**src/rtl/pipe_pkg.sv**
```systemverilog
`default_nettype none
// +----------------------------------------------------------------------------+
// | Package  : pipe_pkg                                                        |
// | Brief    : Constants shared by the fetch/decode pipeline blocks.           |
// | Revision : 1.0  initial release                                            |
// +----------------------------------------------------------------------------+
package pipe_pkg;

    localparam logic [31:0] NOP_INSTR = 32'h0000_0000;  // sll $0,$0,0
    localparam logic [31:0] RESET_PC  = 32'h0040_0000;
    localparam logic [31:0] PC_STEP   = 32'd4;

endpackage : pipe_pkg
`default_nettype wire

```
**src/rtl/if_id_queue.sv**
```systemverilog
`default_nettype none
// +----------------------------------------------------------------------------+
// | Module   : if_id_queue                                                     |
// | Brief    : In-order {pc, instr} queue between fetch and decode with flush. |
// | Revision : 1.0  initial release                                            |
// +----------------------------------------------------------------------------+
module if_id_queue
    import pipe_pkg::*;
#(
    parameter int          DEPTH = 2,
    parameter int          AW    = 1,
    parameter logic [31:0] NOP   = NOP_INSTR
) (
    input  logic          clk,
    input  logic          rst,
    input  logic          in_valid,
    input  logic [31:0]   in_pc,
    input  logic [31:0]   in_instr,
    output logic          in_ready,
    input  logic          flush,
    output logic          out_valid,
    output logic [31:0]   out_pc,
    output logic [31:0]   out_pc4,
    output logic [31:0]   out_instr,
    input  logic          out_ready,
    output logic [AW:0]   count
);

    localparam logic [AW:0] c_full = (AW+1)'(DEPTH);

    logic [63:0]   r_mem [DEPTH];
    logic [AW-1:0] r_rd_ptr;
    logic [AW-1:0] r_wr_ptr;
    logic [AW:0]   r_count;

    logic          w_push;
    logic          w_pop;
    logic [63:0]   w_head;

    // in_ready depends on registered count only, so fetch never sees out_ready
    assign in_ready  = (r_count != c_full);
    assign out_valid = (r_count != '0);
    assign w_push    = in_valid & in_ready & ~flush;
    assign w_pop     = out_valid & out_ready & ~flush;
    assign w_head    = r_mem[r_rd_ptr];

    assign out_pc    = out_valid ? w_head[63:32] : 32'h0;
    assign out_instr = out_valid ? w_head[31:0]  : NOP;
    assign out_pc4   = out_pc + PC_STEP;
    assign count     = r_count;

    always_ff @(posedge clk) begin
        if (w_push) begin
            r_mem[r_wr_ptr] <= {in_pc, in_instr};
        end
    end

    always_ff @(posedge clk) begin
        if (rst || flush) begin
            r_rd_ptr <= '0;
            r_wr_ptr <= '0;
            r_count  <= '0;
        end else begin
            if (w_push) begin
                r_wr_ptr <= r_wr_ptr + AW'(1);
            end
            if (w_pop) begin
                r_rd_ptr <= r_rd_ptr + AW'(1);
            end
            case ({w_push, w_pop})
                2'b10:   r_count <= r_count + (AW+1)'(1);
                2'b01:   r_count <= r_count - (AW+1)'(1);
                default: r_count <= r_count;
            endcase
        end
    end

endmodule : if_id_queue
`default_nettype wire

```
**config.mk**
```make
export PLATFORM = asap7
export DESIGN_NAME = if_id_queue
export DESIGN_NICKNAME = d
export VERILOG_FILES = /design/src/rtl/pipe_pkg.sv /design/src/rtl/if_id_queue.sv
export SDC_FILE = /design/constraint.sdc
export NUM_CORES = 1
export LEC_CHECK = 0
export BUFFER_PORTS_ARGS = -buffer_cell BUFx2_ASAP7_75t_R
export CAP_MARGIN = 40
export CELL_PAD_IN_SITES_DETAIL_PLACEMENT = 2
export CELL_PAD_IN_SITES_GLOBAL_PLACEMENT = 2
export CORE_ASPECT_RATIO = 1.5
export CORE_MARGIN = 2
export CORE_UTILIZATION = 30
export CORNER = TC
export CTS_CLUSTER_SIZE = 12
export DETAILED_ROUTE_END_ITERATION = 10
export MAX_ROUTING_LAYER = M5
export PLACE_DENSITY_LB_ADDON = 0.25
export SETUP_SLACK_MARGIN = 15.0
export SKIP_CTS_REPAIR_TIMING = 1
export SLEW_MARGIN = 20
export SYNTH_ARGS = -nofsm -noshare
export SYNTH_HDL_FRONTEND = slang
export SYNTH_SLANG_ARGS = --single-unit
export TNS_END_PERCENT = 10
```
**constraint.sdc**
```tcl
# times in ps, capacitances in fF
create_clock -name clk -period 298 [get_ports clk]
set_input_delay 0 -clock clk [delete_from_list [all_inputs] [get_ports clk]]
set_output_delay 0 -clock clk [all_outputs]
set_load 2 [all_outputs]
```
Word-level counts from Yosys, hierarchy flattened
Memories as Yosys holds them, arrays and structs flattened. A register that Yosys moved wholly into a read port is not among the register bits.
Index checks and enable logic that the tools add are counted.
Storage, ports and cells
  output and inout port bits: 100
  register bits after elaboration: 4
  bits of input ports: 69
  logic and storage cells: 27
  memories kept: 1
  RAM bits: 128
Memories
  r_mem: depth 2, bits a word 64, rd ports 1, clocked after memory_dff 1, write ports 1, RTL line if_id_queue.sv:31  | logic [63:0] r_mem [DEPTH];
Cells by class
  bitwise gates (word level): 5
  reductions and logical operators: 3
  add/sub/neg operators: 5
  eq/ne operators: 3
  multiplexer cells: 7
Operator list (number)
  two-way mux 32 bit: 2
  adder 32 x 3 -> 32 bit, second input constant: 1
  AND 1 bit: 4
  two-way mux 1 bit: 4
  case mux 2 bit (2 select lines): 1
  nonzero test 2 bit: 2
  adder 1 bit, second input constant: 2
  adder 2 x 1 -> 2 bit, second input constant: 1
  equality test 2 x 1 -> 1 bit, second input constant: 1
  equality test 2 bit, second input constant: 1
  != test 2 bit, second input constant: 1
  subtractor 2 x 1 -> 2 bit, second input constant: 1
  logical OR 1 bit: 1
  inverter 1 bit: 1

Logic depth before layout (Yosys ltp)
Gate-level depths: netlist of the first run.
  depth in word-level cells: 5
  depth in mapped cells: 9
  depth with buffers taken out: 6

Worst setup path before layout of the first run
No wires, ideal clock.
  path type: register -> output
  from: register (tool-made name)
  to: output port out_pc4[29]
  data arrival time: 317.8 ps
  buffers on the path: 3
  data required time: 298.0 ps
  setup slack: -19.8 ps
  cell stages (with the launch flop): 10
  cells stage by stage: DFFHQNx1 BUFx12f NAND2x1 OA211x2 BUFx6f AND5x2 AND3x4 BUFx12f AND3x1 XOR2x1
RTL lines
  end: declaration: RTL line if_id_queue.sv:23  | output logic [31:0] out_pc4,

==> flow_results.xml, run 1 <==
<?xml version="1.0" encoding="UTF-8"?>
<metrics>
  <group name="worst_hold_path">
    <metric name="timing.hold.worst_path_depth" unit="">2</metric>
    <metric name="worst_hold_path_type" unit="">primary input to flop</metric>
    <metric name="hold_path.startpoint" unit="">in_pc[18]</metric>
    <metric name="worstHoldEndpoint" unit="">r_mem[0][50]</metric>
  </group>
  <group name="run">
    <metric name="max-cap-violations" unit="">0</metric>
  </group>
  <group name="timing">
    <metric name="achievable-frequency" unit="MHz">2398</metric>
    <metric name="setup_total_negative_slack" unit="ps">-5798</metric>
    <metric name="timing_worst_slew_pin_value" unit="ps">185.6</metric>
    <metric name="min_period" unit="ps">417.1</metric>
    <metric name="timing.slew.headroom" unit="">0.4200</metric>
    <metric name="grt_setup_unrepaired" unit="">true</metric>
    <metric name="timing_max_transition_violations_final" unit="">0</metric>
    <metric name="layout_worst_path_cycle_share" unit="">1.400</metric>
    <metric name="setup_viol" unit="">75</metric>
    <metric name="layout_skew" unit="ps">9.466</metric>
    <metric name="post-route-worst-setup-slack" unit="ps">-119.1</metric>
    <metric name="fin_hold_ws" unit="ps">-51.10</metric>
    <metric name="finalHoldViolations" unit="">17</metric>
  </group>
  <group name="yosys">
    <metric name="syn-num-nets" unit="">850</metric>
    <metric name="synth.cell_area" unit="um^2">97.25</metric>
    <metric name="yosys_register_bits" unit="">133</metric>
    <metric name="post_synth.cell_area_avg" unit="um^2">0.1245</metric>
    <metric name="yosysUniqueCellTypes" unit="">33</metric>
    <metric name="synthesis.yosys.warnings" unit="">1</metric>
    <metric name="netlist_instances" unit="">781</metric>
    <metric name="synth-seq-area-share" unit="">0.3988</metric>
  </group>
  <group name="placed_design">
    <metric name="place.detailed.instances" unit="">1115</metric>
    <metric name="place_area" unit="um^2">115.7</metric>
    <metric name="numPortBuffers" unit="">168</metric>
    <metric name="gp_routability_congestion" unit="">0.5720</metric>
    <metric name="hpwlAfterDp" unit="um">1918</metric>
  </group>
  <group name="pwr">
    <metric name="net_switching_power" unit="uW">545.6</metric>
    <metric name="netSwitchingFraction" unit="">0.2627</metric>
    <metric name="leakagePower" unit="uW">0.1442</metric>
    <metric name="power.share.combinational" unit="">0.222</metric>
    <metric name="power.share.clock" unit="">0.374</metric>
    <metric name="internal-power" unit="uW">1531</metric>
    <metric name="sequential_group_share_of_total_power" unit="">0.404</metric>
    <metric name="ir_drop" unit="V">0.004704</metric>
    <metric name="power_per_cell_area" unit="nW/um^2">14400</metric>
  </group>
  <group name="route">
    <metric name="drt_iter0_drc" unit="">141</metric>
    <metric name="wirelength" unit="um">3000</metric>
    <metric name="ant_nets" unit="">0</metric>
    <metric name="drcViolationCount" unit="">0</metric>
    <metric name="drt_first_pass_iters" unit="">4</metric>
    <metric name="detail_route.wl_per_cell" unit="um">2.152</metric>
    <metric name="detailroute.via_count" unit="">8184</metric>
    <metric name="detail_route.vias_per_cell" unit="">5.871</metric>
  </group>
  <group name="critical_path">
    <metric name="rr_worst_depth" unit="">8</metric>
    <metric name="worstReg2RegEnd" unit="">r_mem[0][58]</metric>
    <metric name="r2r-start" unit="">count[0]</metric>
    <metric name="setup.worst_path.class" unit="">flop to primary output</metric>
    <metric name="worst-r2r-setup-slack" unit="ps">1</metric>
    <metric name="critPathMaxFanout" unit="">7</metric>
    <metric name="critical-path-slowest-cell" unit="">DFFHQNx3_ASAP7_75t_R</metric>
    <metric name="worstSetupEndpointType" unit="">primary output</metric>
    <metric name="cp-start-kind" unit="">flop</metric>
    <metric name="cp_slowest_stage_delay" unit="ps">85</metric>
    <metric name="worstPathArrival" unit="ps">417</metric>
    <metric name="cp_cell_sequence" unit="">BUFx6f &gt; BUFx4f &gt; NAND2x1 &gt; OA211x2 &gt; AND3x4 &gt; AND3x4 &gt; AND5x2 &gt; OA21x2 &gt; BUFx6f</metric>
    <metric name="worst-endpoint-required" unit="ps">298</metric>
  </group>
  <group name="final_layout">
    <metric name="post_route_cells_drive_above_1_share" unit="">0.5317</metric>
    <metric name="antennaDiodeCount" unit="">0</metric>
    <metric name="post_layout_nonfiller_instances" unit="">1394</metric>
    <metric name="layout_commonest_cell" unit="">BUFx2_ASAP7_75t_R</metric>
    <metric name="seq_area" unit="um^2">38.84</metric>
    <metric name="finalCoreUtilization" unit="">0.4505</metric>
    <metric name="most-common-layout-cells" unit="">383 x BUFx2_ASAP7_75t_R, 132 x AO21x1_ASAP7_75t_R, 130 x DFFHQNx1_ASAP7_75t_R, 129 x NOR2x1_ASAP7_75t_R, 76 x BUFx3_ASAP7_75t_R</metric>
    <metric name="final_area" unit="um^2">144.2</metric>
    <metric name="final_net_count" unit="">1289</metric>
    <metric name="area_of_the_multi_input_gates" unit="um^2">49.06</metric>
    <metric name="areaGrowthSynthToFinish" unit="%">48.26</metric>
    <metric name="layout.filler_cells" unit="">2134</metric>
  </group>
  <group name="global_routing">
    <metric name="grt_pass1_vias" unit="">7141</metric>
    <metric name="maximum_number_of_pins_on_one_net_before_global_route_repair" unit="">63</metric>
    <metric name="grt_first_pass_wirelength" unit="um">3711</metric>
    <metric name="global_route.usage.total" unit="">0.07815</metric>
    <metric name="overflow_after_grt" unit="">0</metric>
  </group>
  <group name="clock_tree">
    <metric name="cts_max_path_buffers" unit="">2</metric>
    <metric name="clk_pin_slew" unit="ps">12</metric>
    <metric name="tritoncts" unit="">built</metric>
    <metric name="cts.sinks" unit="">133</metric>
    <metric name="cts_root_buffer" unit="">BUFx8_ASAP7_75t_R</metric>
    <metric name="clk-insertion-delay-late" unit="ps">81</metric>
    <metric name="tritoncts.num_buffers" unit="">17</metric>
    <metric name="cts-htree-levels" unit="">4</metric>
  </group>
  <group name="floorplan">
    <metric name="floorplan.core_area" unit="um^2">320.0</metric>
    <metric name="top_level_ports" unit="">169</metric>
    <metric name="initial_utilization" unit="">0.3039</metric>
    <metric name="dieHeight" unit="um">26.05</metric>
    <metric name="die-area" unit="um^2">487.1</metric>
    <metric name="fp.dieW" unit="um">18.70</metric>
    <metric name="num_rows" unit="">81</metric>
  </group>
  <group name="outcome">
    <metric name="failing_checks" unit="">negative hold slack, negative setup slack</metric>
    <metric name="status" unit="">complete, but fails checks</metric>
  </group>
</metrics>
-- state kept, by name, summed over array words and instances (netlist names), named ones only --
name and count:
r_mem 128, count 2, r_wr_ptr 1, r_rd_ptr 1
-- stage by stage --
step,total power (uW),setup slack (ps)
2_1_floorplan,1155,-19.81
5_1_grt,2142,-132.4
3_5_place_dp,1244,-35.67
3_3_place_gp,1239,-31.66
6_report,2077,-119.1
4_1_cts,2020,-121.0
-- worst max-delay path: cells and delay by family (launching register included) --
| family | cells | cell delay [ps] |
|---|---|---|
| simple gates | 4 | 126 |
| buf+inv | 3 | 65 |
| compound gates | 2 | 57 |
| flops | 1 | 85 |
-- cell usage after synthesis --
cell,number,area [um^2]
AND4x2_ASAP7_75t_R,1,0.1166
NAND2x1_ASAP7_75t_R,68,5.949
OR2x2_ASAP7_75t_R,4,0.3499
AND3x2_ASAP7_75t_R,1,0.1021
AND3x1_ASAP7_75t_R,14,1.225
XOR2x1_ASAP7_75t_R,4,0.6998
BUFx3_ASAP7_75t_R,14,1.225
OA22x2_ASAP7_75t_R,2,0.2916
AND5x1_ASAP7_75t_R,1,0.1166
AND3x4_ASAP7_75t_R,2,0.4082
OA21x2_ASAP7_75t_R,6,0.6124
INVx2_ASAP7_75t_R,1,0.05832
DFFHQNx1_ASAP7_75t_R,133,38.78
BUFx6f_ASAP7_75t_R,3,0.4374
XOR2x2_ASAP7_75t_R,12,1.925
BUFx2_ASAP7_75t_R,58,4.228
NOR2x1_ASAP7_75t_R,129,11.28
OR5x1_ASAP7_75t_R,1,0.1166
OA211x2_ASAP7_75t_R,63,7.348
NAND2x2_ASAP7_75t_R,1,0.1458
AND2x2_ASAP7_75t_R,17,1.487
NAND3x1_ASAP7_75t_R,2,0.3208
INVx1_ASAP7_75t_R,73,3.193
OAI21x1_ASAP7_75t_R,5,0.5832
AO21x1_ASAP7_75t_R,132,11.55
BUFx12f_ASAP7_75t_R,3,0.7873
OR4x1_ASAP7_75t_R,1,0.1021
XNOR2x2_ASAP7_75t_R,5,0.8019
OR3x1_ASAP7_75t_R,4,0.3499
AND5x2_ASAP7_75t_R,2,0.5832
AND4x1_ASAP7_75t_R,10,1.021
AOI21x1_ASAP7_75t_R,6,0.6998
BUFx4f_ASAP7_75t_R,3,0.3499
-- per-layer routing --
layer	wire, um	track usage	vias up
M4	234	0.03698	74
M3	1550	0.1181	288
M7	0	-	-
M5	103	0.02342	0
M6	0	-	0
M1	-	-	3412
M2	1110	0.1163	4410
-- power groups by stage --
| stage | Sequential, uW | Combinational (uW) | Clock [uW] |
|---|---|---|---|
| finish | 839 | 462 | 776 |
| floorplan | 838 | 317 | 0 |
| detailed placement | 849 | 395 | 0 |
| global route | 848 | 490 | 805 |
| CTS | 837 | 398 | 786 |
| global placement | 848 | 391 | 0 |
-- how the worst max path moves through the flow --
stage	to	slack [ps]	cells past startpoint
after floorplan	out_pc4[29]	-20	9
after global placement	out_pc4[31]	-32	9
after detailed placement	out_pc4[31]	-36	9
after CTS	out_pc4[31]	-121	9
after global routing	out_pc4[31]	-132	9
final	out_pc4[26]	-119	9
-- area by class of cell --
type / instances / area share
sequential: 133 / 0.2694
multi-input combinational: 496 / 0.3403
clock buffer: 24 / 0.04945
inverter: 74 / 0.02265
tap: 162 / 0.03276
clock inverter: 7 / 0.004348
timing repair buffer: 498 / 0.2811
-- cell families (layout without fill, tap and decap cells) --
family	after synthesis	after routing	share of synthesized area
AO/OA/AOI/OAI	214	214	0.2168
XOR/XNOR	21	21	0.03523
buffers and inverters	155	603	0.1057
flip-flops	133	133	0.3988
AND/OR/NAND/NOR	258	261	0.2435
Note: power is estimated with default switching activity, not from simulation.
==> run 2, diff against run 1 <==
--- a/config.mk
+++ b/config.mk
@@ -11,7 +11,7 @@
 export CELL_PAD_IN_SITES_GLOBAL_PLACEMENT = 2
 export CORE_ASPECT_RATIO = 1.5
 export CORE_MARGIN = 2
-export CORE_UTILIZATION = 30
+export CORE_UTILIZATION = 31
 export CORNER = TC
 export CTS_CLUSTER_SIZE = 12
 export DETAILED_ROUTE_END_ITERATION = 10
==> run 2 against run 1 <==
Against the previous run: the flow still finishes with violations (negative hold slack, negative setup slack); critical path depth did not move; routed wire length up 0.53%; clock power rose by 4.5%; cell count fell by 1.4%; non-clock buffer count shrank 15; design area about the same; critical endpoint is now out_pc4[18].
==> flow_results.xml, run 2 (same netlist as run 1, synthesis figures left out) <==
<?xml version="1.0" encoding="UTF-8"?>
<metrics>
  <group name="run">
    <metric name="max-cap-violations" unit="">0</metric>
  </group>
  <group name="final_layout">
    <metric name="max_flop_register" unit="">r_mem</metric>
    <metric name="antennaDiodeCount" unit="">0</metric>
    <metric name="most-common-layout-cells" unit="">372 x BUFx2_ASAP7_75t_R, 132 x AO21x1_ASAP7_75t_R, 132 x DFFHQNx1_ASAP7_75t_R, 128 x NOR2x1_ASAP7_75t_R, 73 x INVx1_ASAP7_75t_R</metric>
    <metric name="post_route_cells_drive_above_1_share" unit="">0.5271</metric>
    <metric name="layout_commonest_cell" unit="">BUFx2_ASAP7_75t_R</metric>
    <metric name="largest_register_ffs" unit="">128</metric>
    <metric name="final_net_count" unit="">1272</metric>
    <metric name="finalCoreUtilization" unit="">0.4705</metric>
    <metric name="final_area" unit="um^2">144.2</metric>
    <metric name="areaGrowthSynthToFinish" unit="%">48.25</metric>
    <metric name="layout.filler_cells" unit="">2099</metric>
  </group>
  <group name="timing">
    <metric name="timing_max_transition_violations_final" unit="">0</metric>
    <metric name="timing.slew.headroom" unit="">0.7205</metric>
    <metric name="setup_total_negative_slack" unit="ps">-4758</metric>
    <metric name="achievable-frequency" unit="MHz">2400</metric>
    <metric name="post-route-worst-setup-slack" unit="ps">-118.6</metric>
    <metric name="layout_skew" unit="ps">10.58</metric>
    <metric name="timing_worst_slew_pin_value" unit="ps">89.44</metric>
    <metric name="fin_hold_ws" unit="ps">-52.47</metric>
    <metric name="min_period" unit="ps">416.6</metric>
    <metric name="setup_viol" unit="">82</metric>
    <metric name="layout_worst_path_cycle_share" unit="">1.398</metric>
    <metric name="grt_setup_unrepaired" unit="">true</metric>
    <metric name="finalHoldViolations" unit="">21</metric>
  </group>
  <group name="clock_tree">
    <metric name="clk_pin_slew" unit="ps">12</metric>
    <metric name="cts_root_buffer" unit="">BUFx8_ASAP7_75t_R</metric>
    <metric name="clk-insertion-delay-late" unit="ps">82</metric>
    <metric name="cts.sinks" unit="">133</metric>
    <metric name="cts-htree-levels" unit="">4</metric>
    <metric name="tritoncts" unit="">built</metric>
    <metric name="cts_max_path_buffers" unit="">2</metric>
    <metric name="tritoncts.num_buffers" unit="">17</metric>
  </group>
  <group name="critical_path">
    <metric name="critical-path-slowest-cell" unit="">DFFHQNx3_ASAP7_75t_R</metric>
    <metric name="cp_cell_sequence" unit="">BUFx6f &gt; BUFx3 &gt; OA211x2 &gt; AND5x2 &gt; AND3x4 &gt; BUFx6f &gt; NAND2x2 &gt; XNOR2x2 &gt; BUFx3</metric>
    <metric name="rr_worst_depth" unit="">8</metric>
    <metric name="worstSetupEndpointType" unit="">primary output</metric>
    <metric name="cp_slowest_stage_delay" unit="ps">85</metric>
    <metric name="setup.worst_path.class" unit="">flop to primary output</metric>
    <metric name="worstPathArrival" unit="ps">417</metric>
    <metric name="worst-endpoint-required" unit="ps">298</metric>
    <metric name="r2r-start" unit="">count[1]</metric>
    <metric name="critPathMaxFanout" unit="">7</metric>
    <metric name="cp-start-kind" unit="">flop</metric>
  </group>
  <group name="floorplan">
    <metric name="floorplan.core_area" unit="um^2">306.4</metric>
    <metric name="num_rows" unit="">79</metric>
    <metric name="initial_utilization" unit="">0.3174</metric>
    <metric name="top_level_ports" unit="">169</metric>
    <metric name="die-area" unit="um^2">474.3</metric>
    <metric name="fp.dieW" unit="um">18.46</metric>
    <metric name="dieHeight" unit="um">25.69</metric>
  </group>
  <group name="route">
    <metric name="drt_iter0_drc" unit="">159</metric>
    <metric name="detail_route.wl_per_cell" unit="um">2.195</metric>
    <metric name="detail_route.vias_per_cell" unit="">5.921</metric>
    <metric name="drcViolationCount" unit="">0</metric>
    <metric name="ant_nets" unit="">0</metric>
    <metric name="detailroute.via_count" unit="">8135</metric>
    <metric name="drt_first_pass_iters" unit="">4</metric>
    <metric name="wirelength" unit="um">3016</metric>
  </group>
  <group name="placed_design">
    <metric name="gp_routability_congestion" unit="">0.5751</metric>
    <metric name="hpwlAfterDp" unit="um">1895</metric>
    <metric name="place_area" unit="um^2">115.7</metric>
    <metric name="numPortBuffers" unit="">168</metric>
    <metric name="dp_worst_setup_slack" unit="ps">-36.24</metric>
  </group>
  <group name="worst_hold_path">
    <metric name="worst_hold_path_type" unit="">primary input to flop</metric>
    <metric name="hold_path.startpoint" unit="">in_pc[15]</metric>
    <metric name="timing.hold.worst_path_depth" unit="">2</metric>
  </group>
  <group name="pwr">
    <metric name="leakagePower" unit="uW">0.1471</metric>
    <metric name="ir_drop" unit="V">0.004929</metric>
    <metric name="power_per_cell_area" unit="nW/um^2">14650</metric>
  </group>
  <group name="global_routing">
    <metric name="grt_pass1_vias" unit="">7200</metric>
    <metric name="grt_first_pass_wirelength" unit="um">3701</metric>
    <metric name="overflow_after_grt" unit="">0</metric>
    <metric name="global_route.usage.total" unit="">0.07919</metric>
    <metric name="maximum_number_of_pins_on_one_net_before_global_route_repair" unit="">57</metric>
  </group>
  <group name="outcome">
    <metric name="failing_checks" unit="">negative hold slack, negative setup slack</metric>
    <metric name="status" unit="">complete, but fails checks</metric>
  </group>
</metrics>
## run 2: cell types whose count changed in the layout (fill, tap and decap cells not counted), sizes merged
| cell | before | now |
|---|---|---|
| BUF | 522 | 509 |
| INV | 81 | 80 |
| NAND2 | 71 | 69 |
## run 2: layout make-up
cell class              count  area (um^2)  area share
multi-input cells         494        48.62      0.3373
flip-flops and latches    133        38.81      0.2692
inverters                  74        3.251     0.02255
well taps                 158        4.607     0.03196
clock inverters             6       0.4957    0.003439
clock buffers              26        7.669     0.05320
repair buffers            483        40.71      0.2824
## run 2: final timing paths
| path | slack, ps | endpoint |
|---|---|---|
| worst max-delay path | -119 | out_pc4[18] |
| worst min-delay path | -52 | r_mem[0][47] |
| worst max register to register | -1 | r_mem[1][13] |
| worst min register to register | 71 | r_mem[1][32] |
## run 2: metal layers
| layer | wire (um) | vias up | share of wire | global-route usage |
|---|---|---|---|---|
| M2 | 1095 | 4355 | 0.36 | 0.1123 |
| M1 | - | 3377 | - | - |
| M7 | 0 | - | 0 | - |
| M6 | 0 | 0 | 0 | - |
| M3 | 1567 | 314 | 0.52 | 0.1191 |
| M5 | 107 | 0 | 0.035 | 0.02663 |
| M4 | 245 | 89 | 0.081 | 0.04121 |
## run 2: through the flow
step / std cells / total power (uW)
final: 1374 / 2113
after detailed placement: 1103 / 1242
after global routing: 1374 / 2176
after CTS: 1135 / 2051
after floorplan: 781 / 1155
after global placement: 1102 / 1235
## run 2: critical path: cells and delay by family (launching register included)
kind | cells | cell delay [ps]
buffers and inverters | 4 | 90
and+or+nand+nor | 3 | 86
DFF | 1 | 85
xor gates and xnor gates | 1 | 35
AOI/OAI and AO/OA | 1 | 34
## run 2: report_power, final
group	leakage [uW]	switching, uW	total, uW	internal [uW]
Clock	0.0126	255	811	555
Combinational	0.104	188	462	274
Sequential	0.0306	104	840	736
==> run 3, diff against run 2 <==
--- a/config.mk
+++ b/config.mk
@@ -16,7 +16,7 @@
 export CTS_CLUSTER_SIZE = 12
 export DETAILED_ROUTE_END_ITERATION = 10
 export MAX_ROUTING_LAYER = M5
-export PLACE_DENSITY_LB_ADDON = 0.25
+export PLACE_DENSITY_LB_ADDON = 0.1
 export SETUP_SLACK_MARGIN = 15.0
 export SKIP_CTS_REPAIR_TIMING = 1
 export SLEW_MARGIN = 20
==> run 3 against run 2 <==
Against the previous run: the run still ends with negative hold slack, negative setup slack unresolved; die area unchanged; sequential power is essentially flat; setup slack gained 1.6 ps; design area decreased by 1.6%; global-route usage increased by 0.58 points; non-clock buffer count shrank 12; combinational power hardly changed; maximum frequency increased by 0.39%; clock power shrank 9.1%; via count shrank 1.2%; clock-buffer cell count did not move; critical path type unchanged; largest power group unchanged.
==> flow_results.xml, run 3 (same netlist as run 1, synthesis figures left out) <==
<?xml version="1.0" encoding="UTF-8"?>
<metrics>
  <group name="outcome">
    <metric name="status" unit="">complete, but fails checks</metric>
    <metric name="failing_checks" unit="">negative hold slack, negative setup slack</metric>
  </group>
  <group name="global_routing">
    <metric name="grt_first_pass_wirelength" unit="um">3954</metric>
    <metric name="global_route.usage.total" unit="">0.08497</metric>
    <metric name="maximum_number_of_pins_on_one_net_before_global_route_repair" unit="">61</metric>
    <metric name="grt_pass1_vias" unit="">7479</metric>
    <metric name="overflow_after_grt" unit="">0</metric>
  </group>
  <group name="final_layout">
    <metric name="most-common-layout-cells" unit="">383 x BUFx2_ASAP7_75t_R, 132 x AO21x1_ASAP7_75t_R, 132 x DFFHQNx1_ASAP7_75t_R, 126 x NOR2x1_ASAP7_75t_R, 72 x INVx1_ASAP7_75t_R</metric>
    <metric name="final_area" unit="um^2">141.8</metric>
    <metric name="post_route_cells_drive_above_1_share" unit="">0.5225</metric>
    <metric name="max_flop_register" unit="">r_mem</metric>
    <metric name="final_net_count" unit="">1260</metric>
    <metric name="layout_commonest_cell" unit="">BUFx2_ASAP7_75t_R</metric>
    <metric name="largest_register_ffs" unit="">128</metric>
    <metric name="finalCoreUtilization" unit="">0.4630</metric>
    <metric name="antennaDiodeCount" unit="">0</metric>
    <metric name="layout.filler_cells" unit="">2053</metric>
    <metric name="areaGrowthSynthToFinish" unit="%">45.86</metric>
  </group>
  <group name="floorplan">
    <metric name="top_level_ports" unit="">169</metric>
    <metric name="num_rows" unit="">79</metric>
    <metric name="die-area" unit="um^2">474.3</metric>
    <metric name="fp.dieW" unit="um">18.46</metric>
    <metric name="floorplan.core_area" unit="um^2">306.4</metric>
    <metric name="dieHeight" unit="um">25.69</metric>
    <metric name="initial_utilization" unit="">0.3174</metric>
  </group>
  <group name="timing">
    <metric name="layout_worst_path_cycle_share" unit="">1.393</metric>
    <metric name="min_period" unit="ps">415.0</metric>
    <metric name="finalHoldViolations" unit="">25</metric>
    <metric name="achievable-frequency" unit="MHz">2410</metric>
    <metric name="post-route-worst-setup-slack" unit="ps">-117.0</metric>
    <metric name="grt_setup_unrepaired" unit="">true</metric>
    <metric name="timing_worst_slew_pin_value" unit="ps">133.4</metric>
    <metric name="timing.slew.headroom" unit="">0.5833</metric>
    <metric name="setup_viol" unit="">74</metric>
    <metric name="layout_skew" unit="ps">5.431</metric>
    <metric name="fin_hold_ws" unit="ps">-51.27</metric>
    <metric name="timing_max_transition_violations_final" unit="">0</metric>
  </group>
  <group name="pwr">
    <metric name="sequential_group_share_of_total_power" unit="">0.413</metric>
    <metric name="net_switching_power" unit="uW">533.6</metric>
    <metric name="power_per_cell_area" unit="nW/um^2">14380</metric>
    <metric name="power.share.clock" unit="">0.361</metric>
    <metric name="leakagePower" unit="uW">0.1412</metric>
    <metric name="netSwitchingFraction" unit="">0.2616</metric>
    <metric name="ir_drop" unit="V">0.005547</metric>
    <metric name="power.share.combinational" unit="">0.226</metric>
    <metric name="internal-power" unit="uW">1506</metric>
  </group>
  <group name="run">
    <metric name="max-cap-violations" unit="">0</metric>
  </group>
  <group name="critical_path">
    <metric name="critical-path-slowest-cell" unit="">DFFHQNx3_ASAP7_75t_R</metric>
    <metric name="timing.critical_path.buf_inv" unit="">2</metric>
    <metric name="worstPathArrival" unit="ps">415</metric>
    <metric name="critPathTopFamily" unit="">simple AND/OR/NAND/NOR gates</metric>
    <metric name="worstSetupEndpointType" unit="">primary output</metric>
    <metric name="cp_slowest_stage_delay" unit="ps">77</metric>
    <metric name="worst-endpoint-required" unit="ps">298</metric>
    <metric name="cp-start-kind" unit="">flop</metric>
    <metric name="critPathMaxFanout" unit="">28</metric>
    <metric name="setup.worst_path.class" unit="">flop to primary output</metric>
    <metric name="cp_cell_sequence" unit="">BUFx12f &gt; NAND2x1 &gt; OA211x2 &gt; AND4x1 &gt; AND4x2 &gt; AND4x1 &gt; XOR2x1 &gt; BUFx3</metric>
    <metric name="crit_path_frequent_cell" unit="">AND4x1_ASAP7_75t_R</metric>
  </group>
  <group name="route">
    <metric name="detail_route.vias_per_cell" unit="">5.908</metric>
    <metric name="drt_iter0_drc" unit="">132</metric>
    <metric name="drt_first_pass_iters" unit="">4</metric>
    <metric name="wl_m2" unit="um">1024</metric>
    <metric name="detail_route.wl_per_cell" unit="um">2.166</metric>
    <metric name="detailroute.via_count" unit="">8035</metric>
    <metric name="ant_nets" unit="">0</metric>
    <metric name="topRoutingLayerUsed" unit="">M5</metric>
    <metric name="drcViolationCount" unit="">0</metric>
    <metric name="wirelength" unit="um">2946</metric>
    <metric name="m4WireLength" unit="um">261</metric>
    <metric name="m3WireLength" unit="um">1551</metric>
  </group>
  <group name="placed_design">
    <metric name="gp_routability_congestion" unit="">0.5728</metric>
    <metric name="numPortBuffers" unit="">168</metric>
    <metric name="hpwlAfterDp" unit="um">2035</metric>
    <metric name="place_area" unit="um^2">115.4</metric>
  </group>
  <group name="clock_tree">
    <metric name="cts_max_path_buffers" unit="">2</metric>
    <metric name="cts-htree-levels" unit="">4</metric>
    <metric name="clk-insertion-delay-late" unit="ps">78</metric>
    <metric name="tritoncts.num_buffers" unit="">17</metric>
    <metric name="clk_pin_slew" unit="ps">11</metric>
    <metric name="cts_root_buffer" unit="">BUFx8_ASAP7_75t_R</metric>
    <metric name="cts.sinks" unit="">133</metric>
    <metric name="tritoncts" unit="">built</metric>
  </group>
  <group name="worst_hold_path">
    <metric name="worst_hold_path_type" unit="">primary input to flop</metric>
  </group>
</metrics>
run 3: cell count changes in the layout (fill, tap and decap cells not counted), sizes merged:
cell / previous run / this run
INV: 80 / 78
BUF: 509 / 497
run 3: final cells by class:
class / count / area [um^2] / area share
Clock buffer: 26 / 7.028 / 0.04954
Clock inverter: 4 / 0.3208 / 0.002261
Inverter: 74 / 3.281 / 0.02313
Multi-Input combinational cell: 494 / 48.97 / 0.3453
Sequential cell: 133 / 38.81 / 0.2736
Tap cell: 158 / 4.607 / 0.03248
Timing Repair Buffer: 471 / 38.83 / 0.2737
run 3: path summary, 6_finish.rpt:
path	from	end	slack, ps	cells past startpoint
worst max-delay path	flop	out_pc4[31]	-117	8
worst min-delay path	in_pc[12]	r_mem[0][44]	-51	2
worst max register to register	count[1]	r_mem[0][10]	1	8
worst min register to register	r_rd_ptr	flop	69	2
run 3: power by group through the flow:
stage               Sequential (uW)  Clock, uW  Combinational [uW]
floorplan                       838          0                 317
global placement                848          0                 387
CTS                             840        748                 400
finish                          842        737                 461
detailed placement              851          0                 398
global route                    850        767                 488
run 3: stage by stage:
step	setup TNS, ps	power, uW	setup WS, ps	cells
final	-3792	2040	-117.0	1360
after CTS	-4343	1988	-127.6	1131
after global routing	-5095	2105	-132.0	1360
after global placement	-398.7	1234	-29.95	1099
after detailed placement	-489.5	1249	-39.91	1101
after floorplan	-152.0	1155	-19.81	781
run 3: metal layers:
layer / GRT usage / vias up
M7: - / -
M6: - / 0
M5: 0.01877 / 0
M4: 0.04244 / 85
M3: 0.1364 / 301
M2: 0.1205 / 4297
M1: - / 3352
